$ cat src/rtl/pipe_hazard_ctrl_if.sv
`default_nettype none
// ---------------------------------------------------------------------------
// pipe_hazard_ctrl_if: hazard inputs and pipeline-register controls. Rev 1.0
// ---------------------------------------------------------------------------
interface pipe_hazard_ctrl_if #(
  parameter int CNT_W = 32
);
  logic [4:0]       id_rs1;
  logic [4:0]       id_rs2;
  logic             id_use_rs1;
  logic             id_use_rs2;
  logic [4:0]       ex_rd;
  logic             ex_mem_read;
  logic             ex_branch_taken;
  logic             mem_req;
  logic             mem_ready;
  logic             pc_hold;
  logic             if_id_hold;
  logic             if_id_flush;
  logic             id_ex_hold;
  logic             id_ex_bubble;
  logic             ex_mem_hold;
  logic             mem_wb_bubble;
  logic [1:0]       state;
  logic             mem_err;
  logic [CNT_W-1:0] stall_cnt;
  logic [CNT_W-1:0] flush_cnt;

  modport master (
    output id_rs1, id_rs2, id_use_rs1, id_use_rs2, ex_rd, ex_mem_read,
           ex_branch_taken, mem_req, mem_ready,
    input  pc_hold, if_id_hold, if_id_flush, id_ex_hold, id_ex_bubble,
           ex_mem_hold, mem_wb_bubble, state, mem_err, stall_cnt, flush_cnt
  );

  modport slave (
    input  id_rs1, id_rs2, id_use_rs1, id_use_rs2, ex_rd, ex_mem_read,
           ex_branch_taken, mem_req, mem_ready,
    output pc_hold, if_id_hold, if_id_flush, id_ex_hold, id_ex_bubble,
           ex_mem_hold, mem_wb_bubble, state, mem_err, stall_cnt, flush_cnt
  );
endinterface
`default_nettype wire

$ cat src/rtl/pipe_hazard_ctrl.sv
`default_nettype none
// ---------------------------------------------------------------------------
// pipe_hazard_ctrl: stall/flush control with memory-wait watchdog. Rev 1.0
// ---------------------------------------------------------------------------
module pipe_hazard_ctrl #(
  parameter int MEM_TIMEOUT = 16,
  parameter int CNT_W       = 32
) (
  input  wire logic         clk,
  input  wire logic         reset,
  pipe_hazard_ctrl_if.slave hz_io
);

  typedef enum logic [1:0] {
    RUN      = 2'b00,
    MEM_WAIT = 2'b01,
    ERR      = 2'b10
  } state_e;

  localparam logic [7:0]       c_timeout = 8'(MEM_TIMEOUT);
  localparam logic [CNT_W-1:0] c_cnt_one = CNT_W'(1);

  state_e           state_q;
  logic [7:0]       wcnt_q;
  logic             mem_err_q;
  logic [CNT_W-1:0] stall_cnt_q, stall_cnt_d;
  logic [CNT_W-1:0] flush_cnt_q, flush_cnt_d;

  logic mem_wait, halt, freeze, load_use, flush, lu_stall;
  logic stall_now, flush_now, freeze_now;

  assign mem_wait = (state_q != ERR) & hz_io.mem_req & ~hz_io.mem_ready;
  assign halt     = (state_q == ERR);
  assign freeze   = mem_wait | halt;
  assign load_use = hz_io.ex_mem_read & (hz_io.ex_rd != 5'd0) &
                    ((hz_io.id_use_rs1 & (hz_io.id_rs1 == hz_io.ex_rd)) |
                     (hz_io.id_use_rs2 & (hz_io.id_rs2 == hz_io.ex_rd)));
  // Freeze beats branch: EX is held, so the branch is re-presented next cycle.
  assign flush    = hz_io.ex_branch_taken & ~freeze;
  assign lu_stall = load_use & ~flush & ~freeze;

  assign stall_now  = ~reset & (freeze | lu_stall);
  assign flush_now  = ~reset & flush;
  assign freeze_now = ~reset & freeze;

  assign hz_io.pc_hold       = stall_now;
  assign hz_io.if_id_hold    = stall_now;
  assign hz_io.if_id_flush   = flush_now;
  assign hz_io.id_ex_hold    = freeze_now;
  assign hz_io.ex_mem_hold   = freeze_now;
  assign hz_io.mem_wb_bubble = freeze_now;
  assign hz_io.id_ex_bubble  = ~reset & (flush | lu_stall);
  assign hz_io.state         = state_q;
  assign hz_io.mem_err       = mem_err_q;
  assign hz_io.stall_cnt     = stall_cnt_q;
  assign hz_io.flush_cnt     = flush_cnt_q;

  always_ff @(posedge clk) begin
    if (reset) begin
      state_q   <= RUN;
      wcnt_q    <= 8'd0;
      mem_err_q <= 1'b0;
    end else begin
      case (state_q)
        RUN: begin
          if (mem_wait) begin
            wcnt_q  <= 8'd1;
            state_q <= MEM_WAIT;
          end
        end
        MEM_WAIT: begin
          if (!mem_wait) begin
            wcnt_q  <= 8'd0;
            state_q <= RUN;
          end else if (wcnt_q + 8'd1 == c_timeout) begin
            state_q   <= ERR;
            mem_err_q <= 1'b1;
          end else begin
            wcnt_q <= wcnt_q + 8'd1;
          end
        end
        ERR: begin
          state_q <= ERR;
        end
        default: begin
          wcnt_q  <= 8'd0;
          state_q <= RUN;
        end
      endcase
    end
  end

  always_comb begin
    stall_cnt_d = stall_cnt_q;
    flush_cnt_d = flush_cnt_q;
    if (stall_now && (stall_cnt_q != '1)) stall_cnt_d = stall_cnt_q + c_cnt_one;
    if (flush_now && (flush_cnt_q != '1)) flush_cnt_d = flush_cnt_q + c_cnt_one;
  end

  always_ff @(posedge clk) begin
    if (reset) begin
      stall_cnt_q <= '0;
      flush_cnt_q <= '0;
    end else begin
      stall_cnt_q <= stall_cnt_d;
      flush_cnt_q <= flush_cnt_d;
    end
  end

endmodule
`default_nettype wire

$ cat src/flat_wrapper.sv
// flat-port wrapper written by rule: the top's interface ports become plain ports
module pipe_hazard_ctrl_flat 
#(
  parameter int MEM_TIMEOUT = 16,
  parameter int CNT_W       = 32
)
  (clk, reset, hz_io_id_rs1, hz_io_id_rs2, hz_io_id_use_rs1, hz_io_id_use_rs2, hz_io_ex_rd, hz_io_ex_mem_read, hz_io_ex_branch_taken, hz_io_mem_req, hz_io_mem_ready, hz_io_pc_hold, hz_io_if_id_hold, hz_io_if_id_flush, hz_io_id_ex_hold, hz_io_id_ex_bubble, hz_io_ex_mem_hold, hz_io_mem_wb_bubble, hz_io_state, hz_io_mem_err, hz_io_stall_cnt, hz_io_flush_cnt);
  pipe_hazard_ctrl_if #(.CNT_W(CNT_W)) hz_io_i ();
  input  wire logic clk;
  input  wire logic reset;
  input wire logic [$bits(hz_io_i.id_rs1)-1:0] hz_io_id_rs1;
  input wire logic [$bits(hz_io_i.id_rs2)-1:0] hz_io_id_rs2;
  input wire logic [$bits(hz_io_i.id_use_rs1)-1:0] hz_io_id_use_rs1;
  input wire logic [$bits(hz_io_i.id_use_rs2)-1:0] hz_io_id_use_rs2;
  input wire logic [$bits(hz_io_i.ex_rd)-1:0] hz_io_ex_rd;
  input wire logic [$bits(hz_io_i.ex_mem_read)-1:0] hz_io_ex_mem_read;
  input wire logic [$bits(hz_io_i.ex_branch_taken)-1:0] hz_io_ex_branch_taken;
  input wire logic [$bits(hz_io_i.mem_req)-1:0] hz_io_mem_req;
  input wire logic [$bits(hz_io_i.mem_ready)-1:0] hz_io_mem_ready;
  output wire logic [$bits(hz_io_i.pc_hold)-1:0] hz_io_pc_hold;
  output wire logic [$bits(hz_io_i.if_id_hold)-1:0] hz_io_if_id_hold;
  output wire logic [$bits(hz_io_i.if_id_flush)-1:0] hz_io_if_id_flush;
  output wire logic [$bits(hz_io_i.id_ex_hold)-1:0] hz_io_id_ex_hold;
  output wire logic [$bits(hz_io_i.id_ex_bubble)-1:0] hz_io_id_ex_bubble;
  output wire logic [$bits(hz_io_i.ex_mem_hold)-1:0] hz_io_ex_mem_hold;
  output wire logic [$bits(hz_io_i.mem_wb_bubble)-1:0] hz_io_mem_wb_bubble;
  output wire logic [$bits(hz_io_i.state)-1:0] hz_io_state;
  output wire logic [$bits(hz_io_i.mem_err)-1:0] hz_io_mem_err;
  output wire logic [$bits(hz_io_i.stall_cnt)-1:0] hz_io_stall_cnt;
  output wire logic [$bits(hz_io_i.flush_cnt)-1:0] hz_io_flush_cnt;
  assign hz_io_i.id_rs1 = hz_io_id_rs1;
  assign hz_io_i.id_rs2 = hz_io_id_rs2;
  assign hz_io_i.id_use_rs1 = hz_io_id_use_rs1;
  assign hz_io_i.id_use_rs2 = hz_io_id_use_rs2;
  assign hz_io_i.ex_rd = hz_io_ex_rd;
  assign hz_io_i.ex_mem_read = hz_io_ex_mem_read;
  assign hz_io_i.ex_branch_taken = hz_io_ex_branch_taken;
  assign hz_io_i.mem_req = hz_io_mem_req;
  assign hz_io_i.mem_ready = hz_io_mem_ready;
  assign hz_io_pc_hold = hz_io_i.pc_hold;
  assign hz_io_if_id_hold = hz_io_i.if_id_hold;
  assign hz_io_if_id_flush = hz_io_i.if_id_flush;
  assign hz_io_id_ex_hold = hz_io_i.id_ex_hold;
  assign hz_io_id_ex_bubble = hz_io_i.id_ex_bubble;
  assign hz_io_ex_mem_hold = hz_io_i.ex_mem_hold;
  assign hz_io_mem_wb_bubble = hz_io_i.mem_wb_bubble;
  assign hz_io_state = hz_io_i.state;
  assign hz_io_mem_err = hz_io_i.mem_err;
  assign hz_io_stall_cnt = hz_io_i.stall_cnt;
  assign hz_io_flush_cnt = hz_io_i.flush_cnt;
  pipe_hazard_ctrl #(.MEM_TIMEOUT(MEM_TIMEOUT), .CNT_W(CNT_W)) u_core (.clk(clk), .reset(reset), .hz_io(hz_io_i));
endmodule
$ cat config.mk
export PLATFORM = asap7
export DESIGN_NAME = pipe_hazard_ctrl_flat
export DESIGN_NICKNAME = d
export VERILOG_FILES = /design/src/rtl/pipe_hazard_ctrl_if.sv /design/src/rtl/pipe_hazard_ctrl.sv /design/src/flat_wrapper.sv
export SDC_FILE = /design/constraint.sdc
export NUM_CORES = 1
export LEC_CHECK = 0
export BUFFER_PORTS_ARGS = -buffer_cell BUFx2_ASAP7_75t_R
export CAP_MARGIN = 10
export CORE_UTILIZATION = 50
export CORNER = TC
export DETAILED_ROUTE_END_ITERATION = 8
export GPL_TIMING_DRIVEN = 0
export PLACE_DENSITY = 0.81
export SYNTH_ARGS = -nofsm -noshare
export SYNTH_HDL_FRONTEND = slang
export SYNTH_SLANG_ARGS = --single-unit
$ cat constraint.sdc
# times in ps, capacitances in fF
create_clock -name clk -period 430 [get_ports clk]
set_input_delay 86 -clock clk [delete_from_list [all_inputs] [get_ports clk]]
set_output_delay 86 -clock clk [all_outputs]
set_load 2 [all_outputs]
==> results_dict.tcl <==
set metrics [dict create \
    min_path_cells 2 \
    grt_pass1_wl_mm 2.056 \
    rrSetupSlack_ps 44 \
    p_leak_nw 67.55 \
    hold_viol_final 0 \
    grt_pass1_vias 4448 \
    holdPathEnd "u_core.hz_io.state[0]" \
    r2r-end "u_core.hz_io.flush_cnt[26]" \
    synth_warnings 1 \
    die_y_um 12.99 \
    drv_slew 0 \
    grt_usage 0.09489 \
    p_per_area_mw_per_mm2 5283 \
    ff2ff_path_depth 7 \
    tns_ps 0 \
    placed_area_um2 69.62 \
    rsz0062_at_grt "false" \
    synth.distinct_cells 32 \
    dp_cells 654 \
    syn-num-nets 502 \
    drive_gt1_frac 0.3828 \
    clkTransAtPathRegs_ps 24 \
    cts-buffers-inserted 9 \
    hp-class "in2reg" \
    synth.avg_cell_area_um2 0.1260 \
    layout.nets 611 \
    skew_ps 4.731 \
    status "finished clean" \
    wl_per_cell_um 1.939 \
    cp-start-kind "flip-flop" \
    cts_buffer_depth 2 \
    final_util 0.6088 \
    tightest_slew_ps 70.58 \
    total_power_uw 378.9 \
    synth_ff_type "DFFHQNx1" \
    core_area_um2 117.8 \
    max_freq_ghz 2.478 \
    antenna_left 0 \
    htree_levels 3 \
    worstHoldStart "hz_io_mem_req" \
    antenna_cells 0 \
    start_util 0.5124 \
    worstSetupEndpointType "output pin" \
    synth_seq_area_share 0.3623 \
    numPortBuffers 95 \
    period_share 0.9386 \
    layout_min_cycle_time_ps 403.6 \
    netlist_instances 479 \
    area_delta_synth_final_pct 18.82 \
    synth-seq-cells 75 \
    cts_root_buf "BUFx4" \
    cp_data_arrival_time_ps 318 \
    drt_wl_total_mm 1.305 \
    final_cells 673 \
    grt_start_max_net_pins 18 \
    viasPerCell 7.100 \
    rr_startpoint "u_core.hz_io.flush_cnt[0]" \
    fin_area_um2 71.72 \
    overflow 0 \
    die_x_um 12.99 \
    placementRows 40 \
    first_pass_iters 4 \
    maxCapViolations 0 \
    drc 0 \
    setup_viol 0 \
    vdd_drop_max_v 0.003290 \
    hpwlAfterDp_um 988.4 \
    place.gp.congestion 0.5608 \
    critical_path_class "reg2out" \
    drt_iter0_markers 170 \
    cts_tree "built" \
    ioPinCount 97 \
    required_ps 344 \
    async_reset_ff_frac 0 \
    worstPathMaxFanout 9 \
    vias 4778 \
    netlist_area_um2 60.36 \
    max_slew_margin 0.7794 \
    dieArea_um2 168.7 \
    cts_sinks 75 \
    insertion_delay_ps 64 \
]
[stage by stage]
step / hold slack (ps) / setup slack [ps]
finish: 53.87 / 26.38
CTS: 51.80 / 7.629
floorplan: 52.08 / 46.02
detailed placement: 55.40 / -19.13
global route: 50.98 / 15.16
global placement: 54.20 / -15.41
[worst max-delay path, cell delays in order, from the launching register on]
cell and delay, ps:
DFFHQNx1 66, INVx1 25, AOI221x1 34, AND3x1 29
AOI21x1 32, INVx4 21, BUFx2 24, BUFx2 21
[placed cells by master (no fill, tap or decap), types with 12 or more instances in the layout]
master,instances
OAI21x1,16
AO21x1,23
OR3x1,32
BUFx2,116
DFFHQNx1,75
OR5x1,13
XNOR2x2,14
INVx1,82
AND3x1,32
AND2x2,12
AOI21x1,17
OA211x2,20
OR4x1,26
OA21x2,16
NAND2x1,14
[cell type report]
cell class | count | area, µm²
plain buffers | 23 | 1.779
repair buffers | 99 | 7.275
flip-flops and latches | 75 | 21.87
inverters | 83 | 3.674
clock buffers | 12 | 1.400
well taps | 80 | 2.333
clock inverters | 4 | 0.3791
multi-input cells | 297 | 33.01
fillers | 613 | 46.09
[flip-flops by register name, indices dropped and copies added (netlist names)]
| register | flops |
|---|---|
| u_core.hz_io.flush_cnt | 32 |
| u_core.hz_io.stall_cnt | 32 |
| u_core.wcnt_q | 8 |
| u_core.hz_io.state | 2 |
| u_core.hz_io.mem_err | 1 |
[cell usage after synthesis (7+ instances only)]
| cell type | n | area, µm² |
|---|---|---|
| OR3x1 | 32 | 2.799 |
| AND3x1 | 32 | 2.799 |
| BUFx2 | 21 | 1.531 |
| OA211x2 | 20 | 2.333 |
| AND2x2 | 12 | 1.050 |
| NAND2x1 | 14 | 1.225 |
| AO21x1 | 23 | 2.012 |
| NOR2x1 | 11 | 0.9623 |
| AO31x2 | 10 | 2.333 |
| DFFHQNx1 | 75 | 21.87 |
| OAI21x1 | 16 | 1.866 |
| OR4x1 | 26 | 2.654 |
| OR2x2 | 11 | 0.9623 |
| NOR3x1 | 7 | 1.123 |
| OR5x1 | 13 | 1.516 |
| XNOR2x2 | 14 | 2.245 |
| AOI21x1 | 17 | 1.983 |
| INVx1 | 83 | 3.630 |
| OA21x2 | 16 | 1.633 |
[worst max path at each step]
| stage | slack, ps | cells after the start | startpoint | endpoint |
|---|---|---|---|---|
| finish | 26 | 7 | u_core.hz_io.state[1] | hz_io_pc_hold |
| global route | 15 | 7 | u_core.hz_io.state[1] | hz_io_pc_hold |
| CTS | 8 | 7 | u_core.hz_io.state[1] | hz_io_pc_hold |
| detailed placement | -19 | 9 | hz_io_ex_rd[1] | hz_io_pc_hold |
| global placement | -15 | 9 | hz_io_ex_rd[1] | hz_io_pc_hold |
| floorplan | 46 | 7 | hz_io_id_rs1[1] | hz_io_pc_hold |
[power by group]
group          leakage [nW]  internal, mW  switching (mW)
clock network          2.22        0.0646          0.0774
logic                  48.9        0.0134          0.0161
registers              16.4         0.206         0.00117
total                  67.5         0.284          0.0947
[layer usage]
metal	up-vias	routed length (µm)	GRT usage
M5	0	56	0.03188
M1	1885	-	-
M6	0	0	0
M4	72	145	0.03230
M7	-	0	0
M3	307	635	0.1904
M2	2514	468	0.2099
[timing repair]
action                     4_1_cts  5_1_grt
setup endpoints to repair        2        1
gates resized for setup          2        1
hold buffers                     0        0
setup buffers                    0        4
cloned                           0        0
[logic make-up (layout without fill, tap and decap cells)]
logic type / Yosys count / in the layout / synth area share
simple gates: 165 / 165 / 0.2628
xor+xnor: 18 / 18 / 0.04831
buf+inv: 107 / 221 / 0.09082
compound gates: 114 / 114 / 0.2357
flops: 75 / 75 / 0.3623
Power figures use the tool's default switching activity.
